`src/rtl/alu_pkg.sv`:
```
// Shared definitions for the ALU issue/writeback sequencer: op codes,
// status-register bit positions, sequencer states and per-op flag masks.
package alu_pkg;

  // ALU op codes (12..15 are illegal)
  localparam logic [3:0] OP_ADD  = 4'd0;
  localparam logic [3:0] OP_ADC  = 4'd1;
  localparam logic [3:0] OP_SBC  = 4'd2;
  localparam logic [3:0] OP_AND  = 4'd3;
  localparam logic [3:0] OP_EOR  = 4'd4;
  localparam logic [3:0] OP_ORA  = 4'd5;
  localparam logic [3:0] OP_BIT  = 4'd6;
  localparam logic [3:0] OP_ASL  = 4'd7;
  localparam logic [3:0] OP_LSR  = 4'd8;
  localparam logic [3:0] OP_ROL  = 4'd9;
  localparam logic [3:0] OP_ROR  = 4'd10;
  localparam logic [3:0] OP_PASS = 4'd11;

  // P register bit positions; bit 2 is reserved and never touched by commits
  localparam int unsigned STATUS_C = 7;
  localparam int unsigned STATUS_Z = 6;
  localparam int unsigned STATUS_I = 5;
  localparam int unsigned STATUS_D = 4;
  localparam int unsigned STATUS_B = 3;
  localparam int unsigned STATUS_V = 1;
  localparam int unsigned STATUS_N = 0;

  // Sequencer states, encodings kept identical to the legacy constants
  typedef enum logic [1:0] {
    ST_IDLE  = 2'd0,
    ST_ISSUE = 2'd1,
    ST_EXEC  = 2'd2,
    ST_RESP  = 2'd3
  } state_t;

  function automatic logic op_is_illegal(input logic [3:0] op);
    return (op > OP_PASS);
  endfunction

  function automatic logic op_is_shift(input logic [3:0] op);
    return (op == OP_ASL) || (op == OP_LSR) || (op == OP_ROL) || (op == OP_ROR);
  endfunction

  // Which P bits an op is allowed to update from the ALU's status_out
  function automatic logic [7:0] flag_mask(input logic [3:0] op);
    logic [7:0] m;
    m = '0;
    case (op)
      OP_ADD, OP_ADC, OP_SBC: begin
        m[STATUS_C] = 1'b1;
        m[STATUS_Z] = 1'b1;
        m[STATUS_V] = 1'b1;
        m[STATUS_N] = 1'b1;
      end
      OP_AND, OP_EOR, OP_ORA, OP_PASS: begin
        m[STATUS_Z] = 1'b1;
        m[STATUS_N] = 1'b1;
      end
      OP_BIT: begin
        m[STATUS_Z] = 1'b1;
        m[STATUS_V] = 1'b1;
        m[STATUS_N] = 1'b1;
      end
      OP_ASL, OP_LSR, OP_ROL, OP_ROR: begin
        m[STATUS_C] = 1'b1;
        m[STATUS_Z] = 1'b1;
        m[STATUS_N] = 1'b1;
      end
      default: m = '0;
    endcase
    return m;
  endfunction

endpackage

```
`src/rtl/alu_flag_merge.sv`:
```
// Combinational merge of ALU status_out into the architectural P register:
// bits selected by mask come from status_out, all others keep p_old.
module alu_flag_merge (
  input  logic [7:0] p_old,
  input  logic [7:0] status_out,
  input  logic [7:0] mask,
  output logic [7:0] p_new
);

  // Per-bit select between old P and ALU status
  always_comb begin
    p_new = (p_old & ~mask) | (status_out & mask);
  end

endmodule

```
`src/rtl/alu_issue_ctrl.sv`:
```
// Issue/writeback sequencer for the ALU: accepts one op per request,
// drives the ALU inputs, waits out the ALU latency, commits A/P and
// returns a response. Also applies direct flag writes while idle.
module alu_issue_ctrl
  import alu_pkg::*;
#(
  parameter logic [7:0]  RESET_A = 8'h00,
  parameter logic [7:0]  RESET_P = 8'h20,
  parameter int unsigned ALU_LAT = 1
) (
  input  logic       clk,
  input  logic       rst,
  input  logic       req_valid,
  output logic       req_ready,
  input  logic [3:0] req_op,
  input  logic [7:0] req_operand,
  input  logic       req_tgt,
  input  logic       flag_valid,
  output logic       flag_ready,
  input  logic [2:0] flag_idx,
  input  logic       flag_val,
  output logic       resp_valid,
  input  logic       resp_ready,
  output logic [7:0] resp_data,
  output logic       resp_err,
  output logic [3:0] alu_op,
  output logic [7:0] alu_acc,
  output logic [7:0] alu_operand,
  output logic [7:0] alu_status,
  input  logic [7:0] alu_result,
  input  logic [7:0] alu_status_out,
  output logic [7:0] a_reg,
  output logic [7:0] p_reg
);

  localparam int unsigned CNT_W = (ALU_LAT < 2) ? 1 : $clog2(ALU_LAT + 1);

  state_t           state;
  logic [3:0]       op_q;
  logic             tgt_q;
  logic [CNT_W-1:0] cnt;
  logic [7:0]       p_new;
  logic [7:0]       commit_mask;

  // Handshake readiness and ALU inputs that simply mirror A/P
  // (A/P cannot change between accept and capture, so they stay stable)
  always_comb begin
    req_ready   = (state == ST_IDLE);
    flag_ready  = (state == ST_IDLE) && !req_valid;
    alu_acc     = a_reg;
    alu_status  = p_reg;
    commit_mask = flag_mask(op_q);
  end

  alu_flag_merge u_flag_merge (
    .p_old      (p_reg),
    .status_out (alu_status_out),
    .mask       (commit_mask),
    .p_new      (p_new)
  );

  // Sequencer: accept, issue, wait for ALU result, commit, respond.
  // alu_op/alu_operand are loaded on the accept edge so they are already
  // valid throughout ISSUE, when the ALU samples them.
  always_ff @(posedge clk or posedge rst) begin
    if (rst) begin
      state       <= ST_IDLE;
      op_q        <= OP_PASS;
      tgt_q       <= 1'b0;
      cnt         <= '0;
      a_reg       <= RESET_A;
      p_reg       <= RESET_P;
      resp_valid  <= 1'b0;
      resp_data   <= '0;
      resp_err    <= 1'b0;
      alu_op      <= OP_PASS;
      alu_operand <= '0;
    end else begin
      case (state)
        ST_IDLE: begin
          if (req_valid) begin
            op_q  <= req_op;
            tgt_q <= req_tgt;
            if (op_is_illegal(req_op)) begin
              state      <= ST_RESP;
              resp_valid <= 1'b1;
              resp_err   <= 1'b1;
              resp_data  <= '0;
            end else begin
              state       <= ST_ISSUE;
              alu_op      <= req_op;
              alu_operand <= (op_is_shift(req_op) && !req_tgt) ? a_reg : req_operand;
            end
          end else if (flag_valid) begin
            p_reg[flag_idx] <= flag_val;
          end
        end

        ST_ISSUE: begin
          cnt   <= CNT_W'(ALU_LAT);
          state <= ST_EXEC;
        end

        ST_EXEC: begin
          if (cnt == CNT_W'(1)) begin
            resp_data  <= alu_result;
            resp_err   <= 1'b0;
            resp_valid <= 1'b1;
            p_reg      <= p_new;
            if ((op_q != OP_BIT) && !tgt_q) begin
              a_reg <= alu_result;
            end
            state <= ST_RESP;
          end else begin
            cnt <= cnt - CNT_W'(1);
          end
        end

        ST_RESP: begin
          if (resp_ready) begin
            resp_valid <= 1'b0;
            state      <= ST_IDLE;
          end
        end

        default: state <= ST_IDLE;
      endcase
    end
  end

endmodule
```
`config.mk`:
```
export PLATFORM = asap7
export DESIGN_NAME = alu_issue_ctrl
export DESIGN_NICKNAME = d
export VERILOG_FILES = /design/src/rtl/alu_pkg.sv /design/src/rtl/alu_flag_merge.sv /design/src/rtl/alu_issue_ctrl.sv
export SDC_FILE = /design/constraint.sdc
export NUM_CORES = 1
export LEC_CHECK = 0
export BUFFER_PORTS_ARGS = -buffer_cell BUFx2_ASAP7_75t_R
export CAP_MARGIN = 20
export CORE_MARGIN = 1
export CORE_UTILIZATION = 56
export CORNER = WC
export CTS_CLUSTER_SIZE = 40
export DETAILED_ROUTE_END_ITERATION = 16
export PLACE_DENSITY = 0.91
export SYNTH_ARGS = -nofsm -noshare
export SYNTH_HDL_FRONTEND = slang
export SYNTH_SLANG_ARGS = --single-unit
```
`constraint.sdc`:
```
# times in ps, capacitances in fF
create_clock -name clk -period 860 [get_ports clk]
set_input_delay 0 -clock clk [delete_from_list [all_inputs] [get_ports clk]]
set_output_delay 0 -clock clk [all_outputs]
set_load 1 [all_outputs]
```
Yosys cells after proc, flatten, opt, wreduce, memory -nomap -nowiden
Cells that the tools add are included.
{"block": "classes", "add_sub_neg": 1, "n_lt_le_gt_ge": 3, "eq_ne": 25, "mux": 29, "bitwise_logic": 5, "n_reduce_logical": 25}
{"cell": "$mux W8", "n": 7}
{"cell": "$pmux W8 S2", "n": 2}
{"cell": "$eq A4 B4 Y1 const B", "n": 7}
{"cell": "$eq A4 B3 Y1 const B", "n": 5}
{"cell": "$and A8 B8 Y8", "n": 2}
{"cell": "$reduce_or A12 Y1", "n": 1}
{"cell": "$mux W1", "n": 10}
{"cell": "$reduce_and A3 Y1", "n": 3}
{"cell": "$bwmux W8", "n": 1}
{"cell": "$eq A4 B2 Y1 const B", "n": 2}
{"cell": "$mux W2", "n": 4}
{"cell": "$ne A2 B2 Y1 const B", "n": 4}
{"cell": "$not A8 Y8", "n": 1}
{"cell": "$or A8 B8 Y8", "n": 1}
{"cell": "$pmux W2 S4", "n": 1}
{"cell": "$reduce_and A4 Y1", "n": 2}
{"cell": "$reduce_or A7 Y1", "n": 1}
{"cell": "$reduce_and A5 Y1", "n": 1}
{"cell": "$eq A2 B2 Y1 const B", "n": 2}
{"cell": "$eq A4 B1 Y1 const B", "n": 1}
{"cell": "$gt A4 B4 Y1 const B", "n": 1}
{"cell": "$logic_and A1 B1 Y1", "n": 4}
{"cell": "$logic_not A4 Y1", "n": 1}
{"cell": "$lt A3 B4 Y1 const B", "n": 1}
{"cell": "16 further kinds", "n": 23}
{"block": "word_totals", "regBits": 46, "in_bits": 38, "output_inout_bits": 56, "wordCells": 99}

Longest topological paths before layout
Gate-level depths: netlist of the first run.
{"block": "logic_depth", "ltp_word": 8, "ltp_mapped": 9, "ltp_nobuf": 6}

By module
From an unflattened synthesis of the first run, not the netlist that was laid out.
{"block": "hier_totals", "hier_cells": 347, "hier_area_um2": 45.548}
{"mod": "alu_issue_ctrl", "instances": 1, "cells_each": 323, "area_each_um2": 43.215, "seq_area_each_um2": 17.438}
{"mod": "alu_flag_merge", "instances": 1, "cells_each": 24, "area_each_um2": 2.333, "seq_area_each_um2": 0.000}

Worst setup path before layout of the first run
Ideal clock, no wire load.
{"block": "synth_timing", "path_type": "reg2reg", "start": "reg state[1]", "end": "reg a_reg[0]", "setup_ps": 34.2, "arrival_ps": 370.9, "t_required_ps": 825.8, "slack_ps": 454.9, "stages_incl_launch_ff": 9, "path_buffers": 3, "period_less_slack_ps": 405.1, "cell_sequence": "DFFASRHQNx1 -> BUFx6f -> NOR2x1 -> NAND2x1 -> OR3x1 -> BUFx2 -> BUFx2 -> NAND2x1 -> OA21x2"}
{"block": "synth_between", "elab_chain_cells": 2}
{"element": "from (decl)", "line": "alu_issue_ctrl.sv:38", "text": "state_t state;"}
{"element": "from (signal assigned)", "line": "alu_issue_ctrl.sv:67", "text": "state <= ST_IDLE;"}
{"element": "from (signal assigned)", "line": "alu_issue_ctrl.sv:85", "text": "state <= ST_RESP;"}
{"element": "from (signal assigned)", "line": "alu_issue_ctrl.sv:90", "text": "state <= ST_ISSUE;"}
{"element": "$eq A2 B2 Y1", "line": "alu_issue_ctrl.sv:79", "text": "case (state)"}
{"element": "$reduce_and A3 Y1 (no source line)"}
{"element": "to (signal assigned)", "line": "alu_issue_ctrl.sv:111", "text": "a_reg <= alu_result;"}
{"element": "to (decl)", "line": "alu_issue_ctrl.sv:32", "text": "output logic [7:0] a_reg,"}
Every way passes these cells.
A chain may end at the register's enable or synchronous reset.

Worst setup path after layout of the first run
{"block": "layout_timing", "start": "reg state[0]", "end": "reg p_reg[2], in the netlist alu_status[2]"}
{"block": "layout_between", "elab_chain_cells": 3, "word_cells_on_any_way": 8, "cone_classes": "4 x eq/ne; 1 x mux; 3 x reduce/logical"}
{"element": "$eq A2 B2 Y1 or $logic_not A2 Y1 (tied branches)", "line": "alu_issue_ctrl.sv:79"}
{"element": "$ne A2 B2 Y1 (no source line) (tied with other cells)"}
{"element": "$reduce_and A4 Y1 (no source line)"}
{"element": "to (signal, indexed assignment)", "line": "alu_issue_ctrl.sv:95", "text": "p_reg[flag_idx] <= flag_val;"}
{"element": "to (signal assigned)", "line": "alu_issue_ctrl.sv:109", "text": "p_reg <= p_new;"}
{"element": "to (decl)", "line": "alu_issue_ctrl.sv:33", "text": "output logic [7:0] p_reg"}
Several ways; a longest one is shown, not always the timed one.

==> flow_summary.json, run 1 <==
{
  "dp_cells": 434,
  "clk_transition_reported_paths_ps": 65,
  "grt_max_degree": 39,
  "drtIter0Drc": 49,
  "ys.flop_type": "DFFASRHQNx1",
  "syn_to_final_growth_pct": 36.1,
  "synth_area_sq_um": 37.9,
  "drc": 0,
  "die-width_um": 10.2,
  "yosysTopAreaCellShare_pct": 46.0,
  "power_mw": 0.288,
  "timing.final.crit_period_ps": 497,
  "numPortBuffers": 89,
  "cts_buffer_depth": 2,
  "io_pins": 94,
  "postSynthCellCount": 281,
  "via_per_inst": 6.31,
  "yosysSeqAreaShare_pct": 46.0,
  "min_from": "req_op[3]",
  "initial_core_util_pct": 57.4,
  "r2r_slack_ps": 363,
  "crit_path_start_kind": "flip-flop",
  "rsz0062_at_grt": "false",
  "path_max_fanout": 8,
  "m2Wirelength_um": 262,
  "ys_top_cells_by_area": "DFFASRHQNx1, OA21x2, INVx1, BUFx2, OR3x1",
  "required_ps": 925,
  "max_cap_viol_count": 0,
  "fp-row-count": 30,
  "wl_per_cell_um": 1.72,
  "status": "complete, no violations",
  "cts_root_buf": "BUFx2",
  "die_y_um": 10.2,
  "synth_top_cell_by_area": "DFFASRHQNx1",
  "grt_pass1_wl_um": 1470,
  "max-vdd-ir-drop_v": 0.00144,
  "r2r_cells": 8,
  "crit_path_top_delay_cell": "DFFASRHQNx1",
  "power_density_nw_per_um2": 5590,
  "dp_hpwl_um": 584,
  "hold_end": "alu_op[2]",
  "yosysWarnings": 1,
  "critPathMostFrequentCell": "BUFx2",
  "worst_setup_path_end_kind": "flip-flop",
  "num_vias": 3351,
  "drv_slew": 0,
  "grt_use_total_pct": 11.1,
  "path_class": "flip-flop to flip-flop",
  "fin_util_pct": 78.1,
  "top_layer": "M5",
  "worst_slew_pin_slew_ps": 272,
  "setup_violations": 0,
  "worst_hold_path_type": "input port to flip-flop",
  "path_cells": "NAND2x2, OR3x1, OR4x1, BUFx2, NAND2x1, BUFx2, OA21x2, BUFx2",
  "r2r-start": "state[0]",
  "hold_viol": 0,
  "ant_nets": 0,
  "instances_no_fill": 531,
  "tns_ps": 0,
  "leakagePower_nw": 477,
  "worstHoldPathCells": 5,
  "layout_common_cells": "BUFx2, INVx1, DFFASRHQNx1, TIEHIx1, OA21x2",
  "clock_skew_ps": 10.6,
  "layout_commonest_cell": "BUFx2",
  "min_period_over_period_pct": 57.7,
  "numCtsBuffers": 5,
  "die_area_sq_um": 105,
  "first_global_vias": 3143,
  "r2r-end": "alu_status[2]",
  "cts.sinks": 46,
  "max_freq_ghz": 2.01,
  "routed_wl_um": 915,
  "first_pass_iters": 4,
  "critPathArrivalTime_ps": 562,
  "cp_slowest_stage_delay_ps": 153,
  "h-tree-depth": 2,
  "grt.overflow.total": 0,
  "postLayoutSetupSlackWorst_ps": 363,
  "layout-drive-gt1-share_pct": 50.3,
  "async_flop_share_pct": 100,
  "place.gp.congestion": 0.546,
  "fin_nets": 508,
  "diodes": 0,
  "dr_wl_m4_um": 125,
  "synth.avg_cell_area_sq_um": 0.135,
  "ys_seq_elements": 46,
  "core_area_sq_um": 66.0,
  "wl_m3_um": 469,
  "critPathLaunch": "state[0]",
  "clk-insertion-delay-late_ps": 85,
  "cts_tree": "built",
  "cts_resized": 0,
  "slew_headroom_pct": 15.0,
  "ys_types": 26,
  "pre_cts_ws_ps": 401
}
layout make-up:
cell class	instances	area, sq um
tap	60	1.75
multi-input combinational	137	14.1
tie	46	2.01
timing repair buffer	179	13.0
inverter	55	2.48
fill	264	14.5
clock inverter	2	0.190
sequential	46	17.4
clock buffer	6	0.569
how the worst max path moves through the flow:
| stage | endpoint | slack (ps) | cells past startpoint |
|---|---|---|---|
| after detailed placement | alu_operand[3] | 401 | 6 |
| final | alu_status[2] | 363 | 8 |
| after global placement | alu_operand[7] | 407 | 6 |
| after floorplan | a_reg[0] | 455 | 8 |
| after CTS | alu_status[2] | 372 | 8 |
| after global routing | a_reg[3] | 350 | 6 |
per-stage QoR:
stage               cell area (sq um)  hold WS, ps
floorplan                        39.8         11.4
global placement                 44.3         17.5
detailed placement               44.3         18.0
CTS                              51.6         6.70
global route                     51.6         5.34
finish                           51.6         11.1
metal layers:
layer | track usage, % | vias up
M1 | - | 1229
M2 | 23.0 | 1705
M3 | 24.2 | 349
M4 | 3.13 | 68
M5 | 3.67 | 0
M6 | 0 | 0
M7 | 0 | -
kinds of logic (layout without fill, tap and decap cells):
family / count (synthesis) / after routing / synth area share [%]
simple gates: 63 / 63 / 15.2
buf+inv: 97 / 242 / 16.7
compound gates: 74 / 74 / 21.9
flops: 46 / 46 / 46.0
other cells: 1 / 46 / 0.115
worst max-delay path, delay by kind of cell (launching register included):
family	cells	cell delay [ps]
and+or+nand+nor	4	203
DFF	1	153
buffers and inverters	3	89
AOI/OAI and AO/OA	1	30
synth_stat cells, drive strengths merged (5+ instances only):
cell / n
AO21: 12
AO32: 11
BUF: 42
DFFASRHQN: 46
INV: 55
NAND2: 18
OA21: 24
OA211: 8
OAI21: 8
OR2: 5
OR3: 20
OR4: 6
power breakdown:
part           switching [mW]  leakage [nW]  internal (mW)
registers              0.0161           120         0.0880
logic                  0.0730           345         0.0847
clock network          0.0165          12.1        0.00970
repair_timing:
item                                   in CTS  in global routing
endpoints found under the hold margin      52                  0
setup buffers                               0                  0
hold buffers                               89                  0
setup endpoints to repair                   0                  0
(Power assumes the default switching activity.)
==> run 2, diff against run 1 <==
--- a/config.mk
+++ b/config.mk
@@ -8,11 +8,11 @@
 export BUFFER_PORTS_ARGS = -buffer_cell BUFx2_ASAP7_75t_R
 export CAP_MARGIN = 20
 export CORE_MARGIN = 1
-export CORE_UTILIZATION = 56
+export CORE_UTILIZATION = 52
 export CORNER = WC
 export CTS_CLUSTER_SIZE = 40
 export DETAILED_ROUTE_END_ITERATION = 16
-export PLACE_DENSITY = 0.91
+export PLACE_DENSITY = 0.85
 export SYNTH_ARGS = -nofsm -noshare
 export SYNTH_HDL_FRONTEND = slang
 export SYNTH_SLANG_ARGS = --single-unit
==> constraint.sdc (replaced) <==
# times in ps, capacitances in fF
create_clock -name clk -period 460 [get_ports clk]
set_input_delay 0 -clock clk [delete_from_list [all_inputs] [get_ports clk]]
set_output_delay 0 -clock clk [all_outputs]
set_load 1 [all_outputs]
==> run 2 against run 1 <==
Compared with the run above:
- die area is 6.2% higher
- global-route usage is 1.2 points lower
- utilization is 5.2 points lower
- largest cell class unchanged
- maximum frequency is 14% higher
- clock-buffer cell count stayed put
- combinational power is 88% higher
- critical path type unchanged
==> flow_summary.json, run 2 (synthesized netlist as in run 1, its figures left out) <==
{
  "cts_root_buf": "BUFx2",
  "cts_tree": "built",
  "postLayoutSetupSlackWorst_ps": 23.1,
  "p_comb_share_pct": 55.2,
  "fp-row-count": 31,
  "wl_m3_um": 448,
  "die_area_sq_um": 111,
  "first_global_vias": 3172,
  "required_ps": 527,
  "die_y_um": 10.5,
  "cts_buffer_depth": 2,
  "grt.overflow.total": 0,
  "leakagePower_nw": 479,
  "clk_transition_reported_paths_ps": 67,
  "drv_slew": 0,
  "r2r_cells": 7,
  "place.gp.congestion": 0.518,
  "power_density_nw_per_um2": 10400,
  "numCtsBuffers": 5,
  "seq_power_share_pct": 35.7,
  "path_class": "flip-flop to flip-flop",
  "clock_skew_ps": 8.94,
  "switching_share_pct": 36.1,
  "hold_viol": 0,
  "fill_cells": 344,
  "max_cap_viol_count": 0,
  "rsz0062_at_grt": "false",
  "grt_use_total_pct": 9.85,
  "max_freq_ghz": 2.29,
  "cts.sinks": 46,
  "timing.final.crit_period_ps": 437,
  "slew_headroom_pct": 23.4,
  "fin_nets": 509,
  "worstHoldPathCells": 4,
  "p_switching_mw": 0.194,
  "grt_max_degree": 36,
  "layout_commonest_cell": "BUFx2",
  "pre_cts_ws_ps": 45.7,
  "first_pass_iters": 3,
  "status": "complete, no violations",
  "grt_pass1_wl_um": 1420,
  "critPathArrivalTime_ps": 504,
  "via_per_inst": 6.13,
  "drc": 0,
  "die-width_um": 10.5,
  "diodes": 0,
  "dr_wl_m4_um": 88,
  "ant_nets": 0,
  "min_period_over_period_pct": 95.0,
  "initial_core_util_pct": 53.4,
  "routed_wl_um": 871,
  "cts_resized": 0,
  "dp_hpwl_um": 601,
  "path_max_fanout": 6,
  "tns_ps": 0,
  "drtIter0Drc": 50,
  "r2r_slack_ps": 23,
  "holdWs_ps": 7.82,
  "syn_to_final_growth_pct": 36.5,
  "clk-insertion-delay-late_ps": 84,
  "setup_violations": 0,
  "num_vias": 3275,
  "h-tree-depth": 2,
  "numPortBuffers": 89,
  "io_pins": 94,
  "worst_slew_pin_slew_ps": 245,
  "wl_per_cell_um": 1.63,
  "max-vdd-ir-drop_v": 0.00289,
  "worst_hold_path_type": "input port to flip-flop",
  "layout-drive-gt1-share_pct": 50.4,
  "core_area_sq_um": 71.0,
  "crit_path_start_kind": "flip-flop",
  "p_int_mw": 0.343,
  "worst_setup_path_end_kind": "flip-flop",
  "m2Wirelength_um": 269,
  "pwr-share-clk_pct": 9.1,
  "top_layer": "M5",
  "layout_common_cells": "BUFx2, INVx1, DFFASRHQNx1, TIEHIx1, OA21x2"
}
-- run 2: final cells by class --
type / count / area, sq um / share of cell area (%)
Clock buffer: 6 / 0.569 / 1.10
Clock inverter: 2 / 0.190 / 0.367
Inverter: 55 / 2.48 / 4.79
Multi-Input combinational cell: 137 / 14.1 / 27.2
Sequential cell: 46 / 17.4 / 33.7
Tap cell: 62 / 1.81 / 3.50
Tie cell: 46 / 2.01 / 3.89
Timing Repair Buffer: 180 / 13.1 / 25.4
-- run 2: routing by layer --
metal	up-vias	global-route usage, %
M7	-	0
M6	0	0
M5	0	4.86
M4	79	2.17
M3	284	21.3
M2	1681	19.6
M1	1231	-
-- run 2: critical path: stages, from the launching register on --
cell and delay [ps]:
DFFASRHQNx1 127, NAND2x2 41, OR3x1 70, OR4x1 70, BUFx2 35, NAND2x1 15, BUFx2 30, OA21x2 31
-- run 2: path summary, 6_finish.rpt --
kind,to,start
max in group asynchronous,state[0],rst
setup reg to reg,alu_status[4],state[1]
hold reg to reg,resp_valid,resp_valid
min in group asynchronous,alu_status[2],rst
hold / removal,alu_operand[6],req_operand[6]
setup / recovery,alu_status[4],state[1]
-- run 2: power groups by stage --
stage / Sequential (mW) / Combinational (mW) / Clock [mW]
after floorplan: 0.189 / 0.236 / 0
after global placement: 0.195 / 0.256 / 0
after detailed placement: 0.196 / 0.260 / 0
after CTS: 0.193 / 0.293 / 0.0496
after global routing: 0.195 / 0.312 / 0.0516
final: 0.192 / 0.297 / 0.0488
-- run 2: timing repair --
item | CTS | global route
hold buffers | 85 | 1
endpoints found under the setup margin | 0 | 4
setup buffers | 0 | 1
hold endpoints to repair | 78 | 1
-- run 2: through the flow --
step | util (%) | instance area [sq um] | instances | total power [mW]
4_1_cts | 72.7 | 51.6 | 532 | 0.535
6_report | 72.9 | 51.7 | 534 | 0.538
3_3_place_gp | 62.9 | 44.6 | 439 | 0.451
2_1_floorplan | - | 39.8 | 326 | 0.425
3_5_place_dp | 62.9 | 44.6 | 439 | 0.456
5_1_grt | 72.9 | 51.7 | 534 | 0.558
==> run 3, diff against run 2 <==
--- a/config.mk
+++ b/config.mk
@@ -5,14 +5,15 @@
 export SDC_FILE = /design/constraint.sdc
 export NUM_CORES = 1
 export LEC_CHECK = 0
+export ABC_AREA = 1
 export BUFFER_PORTS_ARGS = -buffer_cell BUFx2_ASAP7_75t_R
 export CAP_MARGIN = 20
 export CORE_MARGIN = 1
-export CORE_UTILIZATION = 52
+export CORE_UTILIZATION = 54
 export CORNER = WC
 export CTS_CLUSTER_SIZE = 40
 export DETAILED_ROUTE_END_ITERATION = 16
-export PLACE_DENSITY = 0.85
+export PLACE_DENSITY = 0.86
 export SYNTH_ARGS = -nofsm -noshare
 export SYNTH_HDL_FRONTEND = slang
 export SYNTH_SLANG_ARGS = --single-unit
==> run 3 against run 2 <==
Compared with the run above:
- via count up 14%
- maximum frequency decreased by 2.2%
- design area grew 15%
- die area is 8.7% higher
- clock power up 3%
- non-clock buffer count is 10 higher
- setup slack worse by 10 ps
- area after synthesis is 15% higher
- worst hold slack worse by 4.0 ps
- global-route usage is 0.40 points higher
- clock-buffer cell count rose by 1
- total power rose by 6.8%
==> flow_summary.json, run 3 <==
{
  "wl_m3_um": 543,
  "ys_types": 30,
  "routed_wl_um": 996,
  "final_area_sq_um": 59.5,
  "yosysTopAreaCellShare_pct": 40.0,
  "ys_top_cells_by_area": "DFFASRHQNx1, OAI21x1, INVx1, NOR2x1, AOI21x1",
  "fin_util_pct": 77.2,
  "grt.overflow.total": 0,
  "first_pass_iters": 4,
  "synth.avg_cell_area_sq_um": 0.128,
  "m2Wirelength_um": 300,
  "setup_violations": 0,
  "r2r-end": "alu_status[1]",
  "dp_hpwl_um": 688,
  "critPathMostFrequentCell": "BUFx2",
  "grt_use_total_pct": 10.3,
  "fin_nets": 592,
  "synth_common_cells": "INVx1, OAI21x1, DFFASRHQNx1, NOR2x1",
  "synth_comb_area_leader": "compound AO/OA/AOI/OAI gates",
  "r2r-start": "state[1]",
  "drtIter0Drc": 69,
  "max-vdd-ir-drop_v": 0.00303,
  "power_density_nw_per_um2": 9660,
  "hold_end": "resp_valid",
  "postSynthCellCount": 341,
  "cts_root_buf": "BUFx2",
  "dr_wl_m4_um": 92,
  "h-tree-depth": 2,
  "required_ps": 522,
  "layout_commonest_cell": "BUFx2",
  "initial_core_util_pct": 56.6,
  "die_area_sq_um": 121,
  "min_from": "req_valid",
  "drc": 0,
  "r2r_cells": 8,
  "clk-insertion-delay-late_ps": 86,
  "ys.flop_type": "DFFASRHQNx1",
  "leakagePower_nw": 574,
  "status": "complete, no violations",
  "hold_viol": 0,
  "synth-xor-area-share_pct": 0,
  "worst_slew_pin_slew_ps": 228,
  "dp_cells": 517,
  "cp_slowest_stage_delay_ps": 148,
  "grt_max_degree": 32,
  "synth_fa_ha_area_share_pct": 0,
  "yosysSeqAreaShare_pct": 40.0,
  "ys_seq_elements": 46,
  "die_y_um": 11.0,
  "worst_hold_path_type": "input port to flip-flop",
  "numCtsBuffers": 5,
  "drv_slew": 0,
  "yosys.area_share.simple_pct": 20.7,
  "synth.most_common_cell": "INVx1",
  "rsz0062_at_grt": "false",
  "min_period_over_period_pct": 97.2,
  "crit_path_top_delay_cell": "DFFASRHQNx1",
  "syn_to_final_growth_pct": 36.4,
  "num_vias": 3724,
  "synth_area_sq_um": 43.6,
  "instances_no_fill": 619,
  "placed_area_sq_um": 51.8,
  "max_freq_ghz": 2.24,
  "worstHoldPathCells": 5,
  "path_class": "flip-flop to flip-flop",
  "top_layer": "M5",
  "wl_per_cell_um": 1.61,
  "fp-row-count": 32,
  "clk_transition_reported_paths_ps": 67,
  "path_max_fanout": 5,
  "cts.sinks": 46,
  "clock_skew_ps": 8.45,
  "diodes": 0,
  "io_pins": 94,
  "yosysWarnings": 1,
  "layout-drive-gt1-share_pct": 40.2,
  "r2r_slack_ps": 13,
  "async_flop_share_pct": 100,
  "crit_path_start_kind": "flip-flop",
  "tns_ps": 0,
  "path_cells": "BUFx2, NAND3x1, OAI21x1, OAI21x1, NOR2x1, BUFx2, NOR2x1, BUFx2",
  "layout_common_cells": "BUFx2, INVx1, OAI21x1",
  "timing.final.crit_period_ps": 447,
  "fill_cells": 355,
  "cts_tree": "built",
  "place.gp.congestion": 0.557,
  "critPathArrivalTime_ps": 509,
  "grt_pass1_wl_um": 1640,
  "max_cap_viol_count": 0,
  "core_area_sq_um": 77.0,
  "worst_setup_path_end_kind": "flip-flop",
  "synth-compound-area-share_pct": 25.5,
  "cts_buffer_depth": 2,
  "die-width_um": 11.0,
  "numPortBuffers": 89,
  "power_mw": 0.575,
  "multi_input_area_sq_um": 20.1,
  "first_global_vias": 3580,
  "ant_nets": 0,
  "slew_headroom_pct": 28.8,
  "via_per_inst": 6.02,
  "regArea_sq_um": 17.4,
  "synth_top_cell_by_area": "DFFASRHQNx1"
}
-- run 3: layout make-up --
class	instances	area share (%)
Inverter	73	5.62
Tie cell	46	3.38
Sequential cell	46	29.3
Clock inverter	1	0.172
Tap cell	64	3.14
Clock buffer	7	1.08
Timing Repair Buffer	190	23.4
Multi-Input combinational cell	192	33.9
-- run 3: per-layer routing --
layer / GRT usage [%] / vias to the layer above
M2: 20.2 / 1981
M5: 3.91 / 0
M6: 0 / 0
M7: 0 / -
M3: 22.9 / 240
M1: - / 1430
M4: 2.68 / 73
-- run 3: repair_timing --
item                                    in CTS  in global routing
hold buffers                                92                  0
endpoints found under the setup margin       0                  2
setup buffers                                0                  2
gates resized for setup                      0                  0
hold endpoints to repair                    75                  0
-- run 3: logic make-up (layout without fill, tap and decap cells) --
kind of cell / Yosys count / in the layout
other cells: 1 / 46
buf+inv: 102 / 271
simple gates: 91 / 91
compound gates: 101 / 101
flops: 46 / 46
-- run 3: through the flow --
step           hold slack [ps]  setup slack [ps]
5_1_grt                   2.37              1.99
6_report                  3.84              13.1
3_3_place_gp              33.3              58.1
3_5_place_dp              33.9              50.4
2_1_floorplan             4.93              99.4
4_1_cts                   1.85              6.16
-- run 3: how the worst max path moves through the flow --
stage	startpoint	to	slack [ps]
after floorplan	state[0]	alu_operand[0]	99
after global placement	state[0]	alu_operand[7]	58
after detailed placement	state[0]	alu_operand[6]	50
after CTS	state[0]	alu_status[1]	6
after global routing	state[1]	alu_status[1]	2
final	state[1]	alu_status[1]	13
-- run 3: critical path: cells and delay by family (launching register included) --
kind / cells / cell delay (ps)
and+or+nand+nor: 3 / 76
buffers and inverters: 3 / 119
DFF: 1 / 148
AOI/OAI and AO/OA: 2 / 78
-- run 3: power by group --
group          switching [mW]  internal (mW)  total (mW)
sequential             0.0265          0.154       0.180
clock                  0.0313         0.0188      0.0501
combinational           0.192          0.152       0.344
total                   0.250          0.324       0.575
